==> src/rtl/cpu_run_ctrl.sv <==
// Run controller in front of the CPU: holds reset, pulses req, counts cycles to done.
// Optional watchdog enabled by defining CPU_RUN_CTRL_TIMEOUT_EN.
module cpu_run_ctrl #(
    parameter int            CW         = 16,
    parameter int            RST_CYCLES = 2,
    parameter logic [CW-1:0] TO_LIMIT   = 16'd5000
) (
    input  logic          clk,
    input  logic          reset,
    input  logic          start,
    input  logic          cpu_done,
    output logic          cpu_reset,
    output logic          cpu_req,
    output logic          busy,
    output logic          finished,
    output logic          timeout,
    output logic [CW-1:0] cycle_count
);

    typedef enum logic [2:0] {
        IDLE,
        CRST,
        REQ,
        RUN,
        FIN,
        TOUT
    } state_t;

    localparam logic [3:0] RST_LAST = 4'(RST_CYCLES - 1);

`ifdef CPU_RUN_CTRL_TIMEOUT_EN
    localparam bit WD_EN = 1'b1;
`else
    localparam bit WD_EN = 1'b0;
`endif

    state_t        state_q;
    state_t        state_d;
    logic [3:0]    rst_cnt_q;
    logic [3:0]    rst_cnt_d;
    logic [CW-1:0] cnt_q;
    logic [CW-1:0] cnt_d;
    logic          to_hit;

    assign to_hit      = WD_EN && (cnt_q == TO_LIMIT);
    assign cycle_count = cnt_q;

    always_comb begin
        state_d   = state_q;
        rst_cnt_d = rst_cnt_q;
        cnt_d     = cnt_q;
        unique case (state_q)
            IDLE, FIN, TOUT: begin
                if (start) begin
                    state_d   = CRST;
                    rst_cnt_d = '0;
                    cnt_d     = '0;
                end
            end
            CRST: begin
                rst_cnt_d = rst_cnt_q + 4'd1;
                if (rst_cnt_q == RST_LAST) begin
                    state_d = REQ;
                end
            end
            REQ: begin
                state_d = RUN;
            end
            RUN: begin
                // done has priority over the watchdog in the same cycle
                if (cpu_done) begin
                    state_d = FIN;
                end else if (to_hit) begin
                    state_d = TOUT;
                end else if (cnt_q != '1) begin
                    cnt_d = cnt_q + CW'(1);
                end
            end
            default: begin
                state_d = IDLE;
            end
        endcase
    end

    // Outputs are registered from the next state so they align with state_q
    always_ff @(posedge clk or negedge reset) begin
        if (!reset) begin
            state_q   <= IDLE;
            rst_cnt_q <= '0;
            cnt_q     <= '0;
            cpu_reset <= 1'b1;
            cpu_req   <= 1'b0;
            busy      <= 1'b0;
            finished  <= 1'b0;
        end else begin
            state_q   <= state_d;
            rst_cnt_q <= rst_cnt_d;
            cnt_q     <= cnt_d;
            cpu_reset <= (state_d == IDLE) || (state_d == CRST) ||
                         (state_d == FIN) || (state_d == TOUT);
            cpu_req   <= (state_d == REQ);
            busy      <= (state_d == CRST) || (state_d == REQ) ||
                         (state_d == RUN);
            finished  <= (state_d == FIN);
        end
    end

`ifdef CPU_RUN_CTRL_TIMEOUT_EN
    always_ff @(posedge clk or negedge reset) begin
        if (!reset) begin
            timeout <= 1'b0;
        end else begin
            timeout <= (state_d == TOUT);
        end
    end
`else
    assign timeout = 1'b0;
`endif

endmodule

==> config.mk <==
export PLATFORM = ihp-sg13g2
export DESIGN_NAME = cpu_run_ctrl
export DESIGN_NICKNAME = d
export VERILOG_FILES = /design/src/rtl/cpu_run_ctrl.sv
export SDC_FILE = /design/constraint.sdc
export NUM_CORES = 1
export LEC_CHECK = 0
export ABC_AREA = 1
export ABC_CLOCK_PERIOD_IN_PS = 1800
export BUFFER_PORTS_ARGS = -buffer_cell sg13g2_buf_2
export CORE_UTILIZATION = 56
export CTS_CLUSTER_DIAMETER = 80
export DETAILED_ROUTE_END_ITERATION = 8
export PLACE_DENSITY = 0.91
export SYNTH_ARGS = -nofsm -noshare
export SYNTH_HDL_FRONTEND = slang
export SYNTH_SLANG_ARGS = --single-unit
==> constraint.sdc <==
create_clock -name clk -period 1.8 [get_ports clk]
set_input_delay 0.09 -clock clk [delete_from_list [all_inputs] [get_ports clk]]
set_output_delay 0.09 -clock clk [all_outputs]
set_load 0.02 [all_outputs]
==> metrics.yaml, run 1 <==
finish:
  syn2layout_area_growth_pct: 12.3
  number_of_filler_instances_in_the_final_layout: 232
  mostFrequentLayoutCell: "nand2_1"
  design_area_mm2: 0.00297
  finish.net_count: 233
  most-common-layout-cells: "36 x nand2_1, 30 x inv_1, 29 x buf_2, 28 x nor2_1, 26 x dfrbpq_1"
  n_antenna_cell: 0
  layout-drive-gt1-share_pct: 17.5
setup_path:
  arrival_ps: 1780
  crit_path_top_delay_cell: "dfrbpq_1"
  crit_required_ps: 1890
  worstSetupStartpointType: "flop"
  worstSetupEndpointType: "flop"
  timing.reg2reg.setup_slack_ps: 110
  timing_worst_setup_path_type: "reg -> reg"
  crit_buf_inv: 1
  worstSetupPathDepth: 12
  crit_path_cell_trace: "nand2_2, nor3_2, nand4_1, buf_1, nor2_1, nand3_1, nor3_2, nand3_1, nor2b_1, nor2b_1, o21ai_1, nand2_1"
  rr_worst_depth: 12
  timing.rr.end: "cycle_count[14]"
  crit_family: "simple AND/OR/NAND/NOR gates"
  regToRegStartpoint: "cycle_count[1]"
  timing.critical_path.fanout_max: 4
  max_stage_delay_ps: 240
synthesis:
  synth_top_cell_by_area: "dfrbpq_1"
  post_synth_and_or_nand_nor_area_fraction_pct: 36.0
  xor_xnor_fraction_of_synth_area_pct: 0.549
  post_synth_main_area_contributors: "dfrbpq_1 50%, nand2_1 9.9%, nor2_1 7.7%"
  synthDominantCellAreaShare_pct: 50.1
  yosys-mux-area-fraction_pct: 0
  synth_comb_area_leader: "simple AND/OR/NAND/NOR gates"
  ys_warn_count: 1
  synth.ff_latch_count: 27
  ys_seq_area_share_pct: 50.1
  synth-compound-area-share_pct: 4.19
  syn_nets: 194
  synth_cell_type_count: 22
  synthCells: 190
  post_synth_instance_area_mm2: 0.00264
  synthesis.area_per_instance_um2: 13.9
timing:
  post-route-period-util_pct: 93.9
  max_freq_mhz: 592
  final-max-slew-violation-count: 0
  setup_viol: 0
  pins_over_their_fanout_limit: 0
  finClkSkew_ps: 7.50
  worst_hold_slack_after_final_layout_ps: 109
  tightestPinTransition_ps: 281
  layout_setup_ws_ps: 110
  period_needed_ps: 1690
  max_slew_headroom_pct: 88.8
  report.final.hold_viol_count: 0
clocking:
  ctsLongestPathBuffers: 2
  cts_inserted_buffers: 5
  worst_setup_hold_path_clk_slew_ps: 70
  clock_sink_count: 27
  clock_latency_ps: 200
  hold_buffers: 0
  cts_root_buf: "buf_2"
  h-tree-depth: 2
  tritoncts: "done"
global_routing:
  grt_max_degree: 9
  antenna_found_initial: 0
  global_route_wire_length_before_repair_mm: 7.26
  global_route.usage.total_pct: 5.99
  grt_overflow: 0
  first_global_vias: 1274
place:
  gp_congestion: 0.473
  detailedPlace.worstSlack_ps: 103
  post-dp-hpwl_mm: 3.41
  port_bufs: 23
  place_area_mm2: 0.00285
route:
  detailedRoute.firstIterationViolations: 87
  final_antenna_net_count: 0
  vias_per_cell: 5.81
  post_drt_wl_per_cell_um: 19.6
  routed-via-count: 1325
  drtPass1Iterations: 4
  postRouteWirelength_mm: 4.46
  remaining_drc_errors: 0
power_and_ir_drop:
  p_per_area_mw_per_mm2: 533
  power_leakage_nw: 98.4
  vdd_ir_drop_max_uv: 5730
floorplanning:
  die_w_um: 104
  die_area_mm2: 0.0108
  placementRows: 17
  core_area_mm2: 0.00438
  n_tap_cell: 0
  num_io_pins: 25
  vertical_die_dimension_um: 104
  start_util_pct: 60.3
flow_run:
  max-cap-violations: 0
outcome:
  status: "complete, no violations"
min_path:
  hold_path.class: "in -> async"
==> worst max path at each step <==
stage / end / from / slack (ps)
5_1_grt: cycle_count[14] / cycle_count[1] / -20
4_1_cts: cycle_count[10] / cycle_count[0] / 70
3_5_place_dp: cycle_count[4] / cycle_count[0] / 100
6_report: cycle_count[14] / cycle_count[1] / 110
2_1_floorplan: cycle_count[0] / cycle_count[0] / 290
3_3_place_gp: cycle_count[10] / cycle_count[0] / 180
==> metrics by stage <==
step                power [mW]  cells  util (%)  setup TNS, ps
detailed placement        1.40    215      65.2              0
floorplan                 1.28    190         -              0
global route              1.67    228      67.7          -69.2
global placement          1.38    215      65.2              0
CTS                       1.56    221      66.3              0
finish                    1.58    228      67.7              0
==> power by group <==
part,switching [mW],internal (mW),total [mW]
clock,0.116,0.0577,0.174
combinational,0.278,0.138,0.417
sequential,0.0385,0.951,0.990
total,0.433,1.15,1.58
==> metal layers <==
| metal | up-vias | GRT usage (%) | wire (um) |
|---|---|---|---|
| Metal5 | - | 0 | 2 |
| Metal1 | 697 | - | - |
| Metal3 | 43 | 8.59 | 1790 |
| Metal4 | 2 | 0.137 | 212 |
| Metal2 | 583 | 16.3 | 2460 |
==> cell type report <==
cell class / count / area [um2] / area share, %
flip-flops and latches: 27 / 1320 / 44.6
multi-input cells: 126 / 1080 / 36.3
repair buffers: 39 / 350 / 11.8
inverters: 29 / 158 / 5.32
clock buffers: 5 / 45.4 / 1.53
tie cells: 1 / 7.26 / 0.245
clock inverters: 1 / 5.44 / 0.183
==> worst reg2reg max path: cells and delay by family, from the launching register on <==
| family | cells | stage delay (ps) |
|---|---|---|
| compound gates | 1 | 40 |
| buf+inv | 1 | 120 |
| simple gates | 10 | 1200 |
| flops | 1 | 240 |
==> synth_stat cells (all sizes together) <==
cell / count
nand2b: 1
xnor2: 1
a21oi: 6
a22oi: 1
inv: 29
buf: 7
nor4: 1
or2: 1
o21ai: 5
nand4: 2
dfrbpq: 27
nand3: 20
nor2b: 2
nand2: 40
nor3: 18
nor2: 28
tielo: 1
==> cells by family after synthesis <==
logic type	count (synthesis)
DFF	27
other	1
xor gates and xnor gates	1
buffers and inverters	36
and+or+nand+nor	113
AOI/OAI and AO/OA	12
==> what timing repair did <==
| item | in CTS | in global routing |
|---|---|---|
| setup buffers | 0 | 7 |
| gates resized for setup | 0 | 4 |
| setup endpoints to repair | 0 | 10 |
| endpoints found under the hold margin | 0 | 0 |
==> registers in the layout, indices dropped and copies added (netlist names) <==
name,count
cpu_reset,1
finished,1
cycle_count,16
busy,1
rst_cnt_q,4
state_q,3
cpu_req,1
No activity file was read; power rests on OpenSTA's default activity.
==> inputs of run 2 (changes only) <==
REMOVE_ABC_BUFFERS = 1   (was default)
TNS_END_PERCENT = 50   (was default)
==> run 2 against run 1 <==
  * First-iteration DRC count is 15% higher
  * Clock power hardly changed
  * Setup slack better by 10 ps
  * Utilization is 0.21 points lower
  * Routed wire length is 1.2% higher
  * Sequential share of layout area is 0.20 points higher
  * Via count is 2.5% lower
  * Non-clock buffer count is 1 higher
  * Global-route usage is 0.43 points higher
  * Register-to-register slack hardly changed
  * Final cell count is 0.44% higher
  * Highest routed layer is now Metal4
==> metrics.yaml, run 2 (synthesis results as in run 1) <==
timing:
  post-route-period-util_pct: 93.3  # was 93.9%
  final-max-slew-violation-count: 0  # unchanged
  max_freq_mhz: 595  # was 592 MHz
  setup_viol: 0  # unchanged
  tightestPinTransition_ps: 240  # was 281 ps
  layout_setup_ws_ps: 120  # was 110 ps
  max_slew_headroom_pct: 90.4  # was 88.8%
  finClkSkew_ps: 7.02  # was 7.50 ps
  worst_hold_slack_after_final_layout_ps: 132  # was 109 ps
  report.final.hold_viol_count: 0  # unchanged
  period_needed_ps: 1680  # was 1690 ps
  pins_over_their_fanout_limit: 0  # unchanged
clocking:
  cts_root_buf: "buf_2"  # unchanged
  tritoncts: "done"  # unchanged
  clock_sink_count: 27  # unchanged
  cts_inserted_buffers: 5  # unchanged
  ctsLongestPathBuffers: 2  # unchanged
  h-tree-depth: 2  # unchanged
  worst_setup_hold_path_clk_slew_ps: 80  # was 70 ps
  clock_latency_ps: 210  # was 200 ps
route:
  postRouteWirelength_mm: 4.51  # was 4.46 mm
  detailedRoute.firstIterationViolations: 100  # was 87
  remaining_drc_errors: 0  # unchanged
  vias_per_cell: 5.64  # was 5.81
  wl_metal4_um: 191  # was 212 um
  final_antenna_net_count: 0  # unchanged
  routed-via-count: 1292  # was 1325
  wl_metal3_mm: 1.92  # was 1.79 mm
  drtPass1Iterations: 4  # unchanged
  routedLengthmetal2_mm: 2.40  # was 2.46 mm
  post_drt_wl_per_cell_um: 19.7  # was 19.6 um
setup_path:
  crit_path_cell_trace: "nand2_2, nor3_2, nand4_1, buf_2, nor3_2, nand4_1, nor3_2, nand3_1, buf_2, buf_2, nand3_1, nand2_1"  # was nand2_2, nor3_2, nand4_1, buf_1, nor2_1, nand3_1, nor3_2, nand3_1, nor2b_1, nor2b_1, o21ai_1, nand2_1
  crit_path_top_delay_cell: "dfrbpq_2"  # was dfrbpq_1
  crit_buf_inv: 3  # was 1
  timing.critical_path.fanout_max: 8  # was 4
  timing_worst_setup_path_type: "reg -> reg"  # unchanged
  arrival_ps: 1780  # about the same
  worstSetupEndpointType: "flop"  # unchanged
  max_stage_delay_ps: 230  # was 240 ps
  crit_required_ps: 1900  # was 1890 ps
  worstSetupStartpointType: "flop"  # unchanged
  crit_family: "simple AND/OR/NAND/NOR gates"  # unchanged
power_and_ir_drop:
  p_per_area_mw_per_mm2: 524  # was 533 mW/mm2
  clock_power_share_pct: 11.3  # was 11.0%
  report.power.total_mw: 1.55  # was 1.58 mW
  internal_power_mw: 1.12  # was 1.15 mW
  comb_power_share_pct: 24.7  # was 26.4%
  power_leakage_nw: 102  # was 98.4 nW
  swShare_pct: 27.4  # about the same
  seq_power_share_pct: 64.0  # was 62.6%
  switching_power_mw: 0.425  # was 0.433 mW
  vdd_ir_drop_max_uv: 8430  # was 5730 uV
floorplanning:
  die_w_um: 104  # unchanged
  core_area_mm2: 0.00438  # unchanged
  n_tap_cell: 0  # unchanged
  num_io_pins: 25  # unchanged
  die_area_mm2: 0.0108  # unchanged
  placementRows: 17  # unchanged
  vertical_die_dimension_um: 104  # unchanged
  start_util_pct: 60.3  # unchanged
min_path:
  hold_path.class: "in -> async"  # unchanged
finish:
  number_of_filler_instances_in_the_final_layout: 221  # was 232
  finalCoreUtilization_pct: 67.5  # was 67.7%
  layout-drive-gt1-share_pct: 18.3  # was 17.5%
  mostFrequentLayoutCell: "nand2_1"  # unchanged
  design_area_mm2: 0.00296  # was 0.00297 mm2
  n_antenna_cell: 0  # unchanged
  most-common-layout-cells: "36 x nand2_1, 32 x buf_2, 30 x inv_1, 28 x nor2_1, 25 x dfrbpq_1"  # was 36 x nand2_1, 30 x inv_1, 29 x buf_2, 28 x nor2_1, 26 x dfrbpq_1
  syn2layout_area_growth_pct: 12.0  # was 12.3%
  finish.net_count: 234  # was 233
  flip_flop_count_of_the_largest_register_all_copies_and_words_added: 16  # unchanged
global_routing:
  first_global_vias: 1308  # was 1274
  global_route.usage.total_pct: 6.42  # was 5.99%
  antenna_found_initial: 0  # unchanged
  global_route_wire_length_before_repair_mm: 7.67  # was 7.26 mm
  grt_max_degree: 9  # unchanged
  grt_overflow: 0  # unchanged
place:
  place_area_mm2: 0.00284  # was 0.00285 mm2
  detailedPlace.worstSlack_ps: 31.8  # was 103 ps
  post-dp-hpwl_mm: 3.55  # was 3.41 mm
  gp_congestion: 0.490  # was 0.473
  port_bufs: 23  # unchanged
outcome:
  status: "complete, no violations"  # unchanged
flow_run:
  max-cap-violations: 0  # unchanged
run 2: cell types whose count changed in the layout (fill, tap and decap cells not counted):
cell      delta
buf_2        +3
buf_4        -1
buf_8        -1
dfrbpq_1     -1
dfrbpq_2     +1
run 2: area by class of cell:
type                       count  area, um2  area share, %
clock buffer                   5       45.4           1.53
timing repair buffer          40        339           11.5
clock inverter                 1       5.44          0.184
inverter                      29        158           5.34
sequential                    27       1330           44.8
multi-input combinational    126       1080           36.4
tie                            1       7.26          0.245
run 2: routing by layer:
layer	global-route usage, %	part of all wire [%]
Metal4	0	4.2
Metal3	9.74	42
Metal5	0	0
Metal2	16.9	53
run 2: per-stage QoR:
stage | instances | setup TNS [ps]
floorplan | 183 | -33.0
global placement | 216 | 0
detailed placement | 216 | 0
CTS | 222 | 0
global route | 229 | -19.2
finish | 229 | 0
run 2: repair_timing:
item,4_1_cts,5_1_grt
gates resized for setup,0,5
hold buffers,0,0
endpoints found under the setup margin,0,15
setup buffers,0,7
run 2: power groups by stage:
stage | clock [mW] | combinational, mW | sequential (mW)
floorplan | 0 | 0.227 | 1.02
global placement | 0 | 0.364 | 1.00
detailed placement | 0 | 0.381 | 1.01
CTS | 0.183 | 0.381 | 0.989
global route | 0.213 | 0.436 | 0.996
finish | 0.175 | 0.383 | 0.992
run 2: final timing paths:
check	from	end	slack, ps	cells past startpoint
worst max-delay path	cycle_count[0]	cycle_count[0]	120	12
worst min-delay path	reset	rst_cnt_q[2]	130	1
worst max register to register	cycle_count[0]	cycle_count[0]	120	12
worst min register to register	rst_cnt_q[0]	rst_cnt_q[2]	320	2
max in group asynchronous	reset	state_q[1]	1390	2
min in group clk	start	state_q[2]	150	4
==> inputs of run 3 (changes only) <==
RECOVER_POWER = 25   (was default)
==> run 3 against run 2 <==
  * Critical path depth is the same
  * Register-to-register slack is essentially flat
  * Setup slack lost 0.57 ps
  * Sequential share of layout area is essentially flat
  * Final cell count is the same
  * Flip-flop and latch count is the same
  * Sequential power is essentially flat
  * Via count shrank 0.39%
  * Largest power group unchanged
  * Highest routed layer unchanged
  * Routed wire length grew 0.11%
  * Global-route usage is the same
  * Clock skew shrank 0.51 ps
  * Utilization is essentially flat
==> metrics.yaml, run 3 (synthesis results as in run 1) <==
outcome:
  status: "complete, no violations"  # unchanged
route:
  vias_per_cell: 5.62  # was 5.64
  post_drt_wl_per_cell_um: 19.7  # about the same
  detailedRoute.firstIterationViolations: 99  # was 100
  final_antenna_net_count: 0  # unchanged
  postRouteWirelength_mm: 4.52  # was 4.51 mm
  remaining_drc_errors: 0  # unchanged
  routed-via-count: 1287  # was 1292
  drtPass1Iterations: 4  # unchanged
place:
  place_area_mm2: 0.00284  # unchanged
  post-dp-hpwl_mm: 3.55  # unchanged
  port_bufs: 23  # unchanged
  detailedPlace.worstSlack_ps: 31.8  # unchanged
  gp_congestion: 0.490  # unchanged
timing:
  finClkSkew_ps: 6.51  # was 7.02 ps
  setup_viol: 0  # unchanged
  layout_setup_ws_ps: 120  # about the same
  pins_over_their_fanout_limit: 0  # unchanged
  max_freq_mhz: 595  # about the same
  final-max-slew-violation-count: 0  # unchanged
  report.final.hold_viol_count: 0  # unchanged
  post-route-period-util_pct: 93.3  # about the same
  setup_tns_ps: 0  # unchanged
  tightestPinTransition_ps: 239  # was 240 ps
  max_slew_headroom_pct: 90.5  # was 90.4%
  period_needed_ps: 1680  # about the same
  worst_hold_slack_after_final_layout_ps: 147  # was 132 ps
clocking:
  worst_setup_hold_path_clk_slew_ps: 80  # about the same
  clock_latency_ps: 210  # about the same
  clock_sink_count: 27  # unchanged
  h-tree-depth: 2  # unchanged
  cts_inserted_buffers: 5  # unchanged
  cts_root_buf: "buf_2"  # unchanged
  ctsLongestPathBuffers: 2  # unchanged
  tritoncts: "done"  # unchanged
setup_path:
  worstSetupStartpointType: "flop"  # unchanged
  crit_path_cell_trace: "nand2_2, nor3_2, nand4_1, buf_2, nor3_2, nand4_1, nor3_2, nand3_1, buf_2, buf_2, nand3_1, nand2_1"  # unchanged
  timing_worst_setup_path_type: "reg -> reg"  # unchanged
  crit_required_ps: 1900  # about the same
  crit_family: "simple AND/OR/NAND/NOR gates"  # unchanged
  arrival_ps: 1780  # about the same
  worstSetupEndpointType: "flop"  # unchanged
  crit_path_top_delay_cell: "dfrbpq_2"  # unchanged
  timing.critical_path.fanout_max: 8  # unchanged
  max_stage_delay_ps: 230  # about the same
  worstSetupPathDepth: 12  # unchanged
  rr_worst_depth: 12  # unchanged
  crit_buf_inv: 3  # unchanged
floorplanning:
  num_io_pins: 25  # unchanged
  vertical_die_dimension_um: 104  # unchanged
  start_util_pct: 60.3  # unchanged
  die_area_mm2: 0.0108  # unchanged
  core_area_mm2: 0.00438  # unchanged
  die_w_um: 104  # unchanged
  placementRows: 17  # unchanged
  n_tap_cell: 0  # unchanged
finish:
  multi_input_area_mm2: 0.00108  # unchanged
  syn2layout_area_growth_pct: 11.9  # was 12.0%
  mostFrequentLayoutCell: "nand2_1"  # unchanged
  layout-drive-gt1-share_pct: 17.9  # was 18.3%
  seq_area_mm2: 0.00133  # unchanged
  design_area_mm2: 0.00296  # about the same
  flip_flop_count_of_the_largest_register_all_copies_and_words_added: 16  # unchanged
  number_of_filler_instances_in_the_final_layout: 222  # was 221
  finish.net_count: 234  # unchanged
  n_antenna_cell: 0  # unchanged
  most-common-layout-cells: "36 x nand2_1, 31 x buf_2, 30 x inv_1, 28 x nor2_1, 25 x dfrbpq_1"  # was 36 x nand2_1, 32 x buf_2, 30 x inv_1, 28 x nor2_1, 25 x dfrbpq_1
power_and_ir_drop:
  report.power.total_mw: 1.55  # about the same
  swShare_pct: 27.5  # was 27.4%
  p_per_area_mw_per_mm2: 524  # about the same
  switching_power_mw: 0.426  # was 0.425 mW
  vdd_ir_drop_max_uv: 8420  # was 8430 uV
  clock_power_share_pct: 11.3  # about the same
  seq_power_share_pct: 64.0  # about the same
  power_leakage_nw: 102  # about the same
  internal_power_mw: 1.12  # about the same
  comb_power_share_pct: 24.7  # about the same
min_path:
  worstHoldPathCells: 4
  hold_path.class: "in -> reg"  # was in -> async
global_routing:
  grt_max_degree: 9  # unchanged
  antenna_found_initial: 0  # unchanged
  global_route_wire_length_before_repair_mm: 7.67  # unchanged
  global_route.usage.total_pct: 6.42  # unchanged
  grt_overflow: 0  # unchanged
  first_global_vias: 1308  # unchanged
flow_run:
  max-cap-violations: 0  # unchanged
-- run 3: cell types whose count changed in the layout (fill, tap and decap cells not counted) --
cell / previous run / this run
buf_1: 13 / 14
buf_2: 32 / 31
-- run 3: what timing repair did --
| action | 4_1_cts | 5_1_grt |
|---|---|---|
| endpoints found under the setup margin | 0 | 15 |
| hold buffers | 0 | 0 |
| setup buffers | 0 | 7 |
| gates resized for setup | 0 | 5 |
-- run 3: final cells by class --
type,count,area share (%)
sequential,27,44.9
multi-input combinational,126,36.4
timing repair buffer,40,11.4
inverter,29,5.34
clock buffer,5,1.53
tie,1,0.246
clock inverter,1,0.184
-- run 3: tightest hold or removal path, delay by kind of cell --
| family | cells | cell delay (ps) |
|---|---|---|
| AO/OA/AOI/OAI | 1 | 90 |
| AND/OR/NAND/NOR | 1 | 40 |
| buffers and inverters | 2 | 110 |
-- run 3: power groups by stage --
stage,Clock [mW],Combinational [mW],Sequential [mW]
after floorplan,0,0.227,1.02
after global placement,0,0.364,1.00
after detailed placement,0,0.381,1.01
after CTS,0.183,0.381,0.989
after global routing,0.213,0.436,0.996
final,0.175,0.383,0.992
-- run 3: layer usage --
metal   global-route usage, %  routed length [um]  vias up
Metal5                      0                   0        -
Metal4                      0                 159        0
Metal3                   9.74                1910       34
Metal1                      -                   -      701
Metal2                   16.9                2450      552
-- run 3: final timing paths --
check                          startpoint              to  slack, ps
setup reg to reg           cycle_count[0]  cycle_count[0]        120
hold / removal                      start      state_q[2]        150
max in group asynchronous           reset      state_q[1]       1300
hold reg to reg              rst_cnt_q[0]    rst_cnt_q[2]        320
setup / recovery           cycle_count[0]  cycle_count[0]        120
min in group asynchronous           reset    rst_cnt_q[2]        220
-- run 3: per-stage QoR --
stage | instances | utilization [%]
floorplan | 183 | -
global placement | 216 | 65.0
detailed placement | 216 | 65.0
CTS | 222 | 66.1
global route | 229 | 67.5
finish | 229 | 67.5
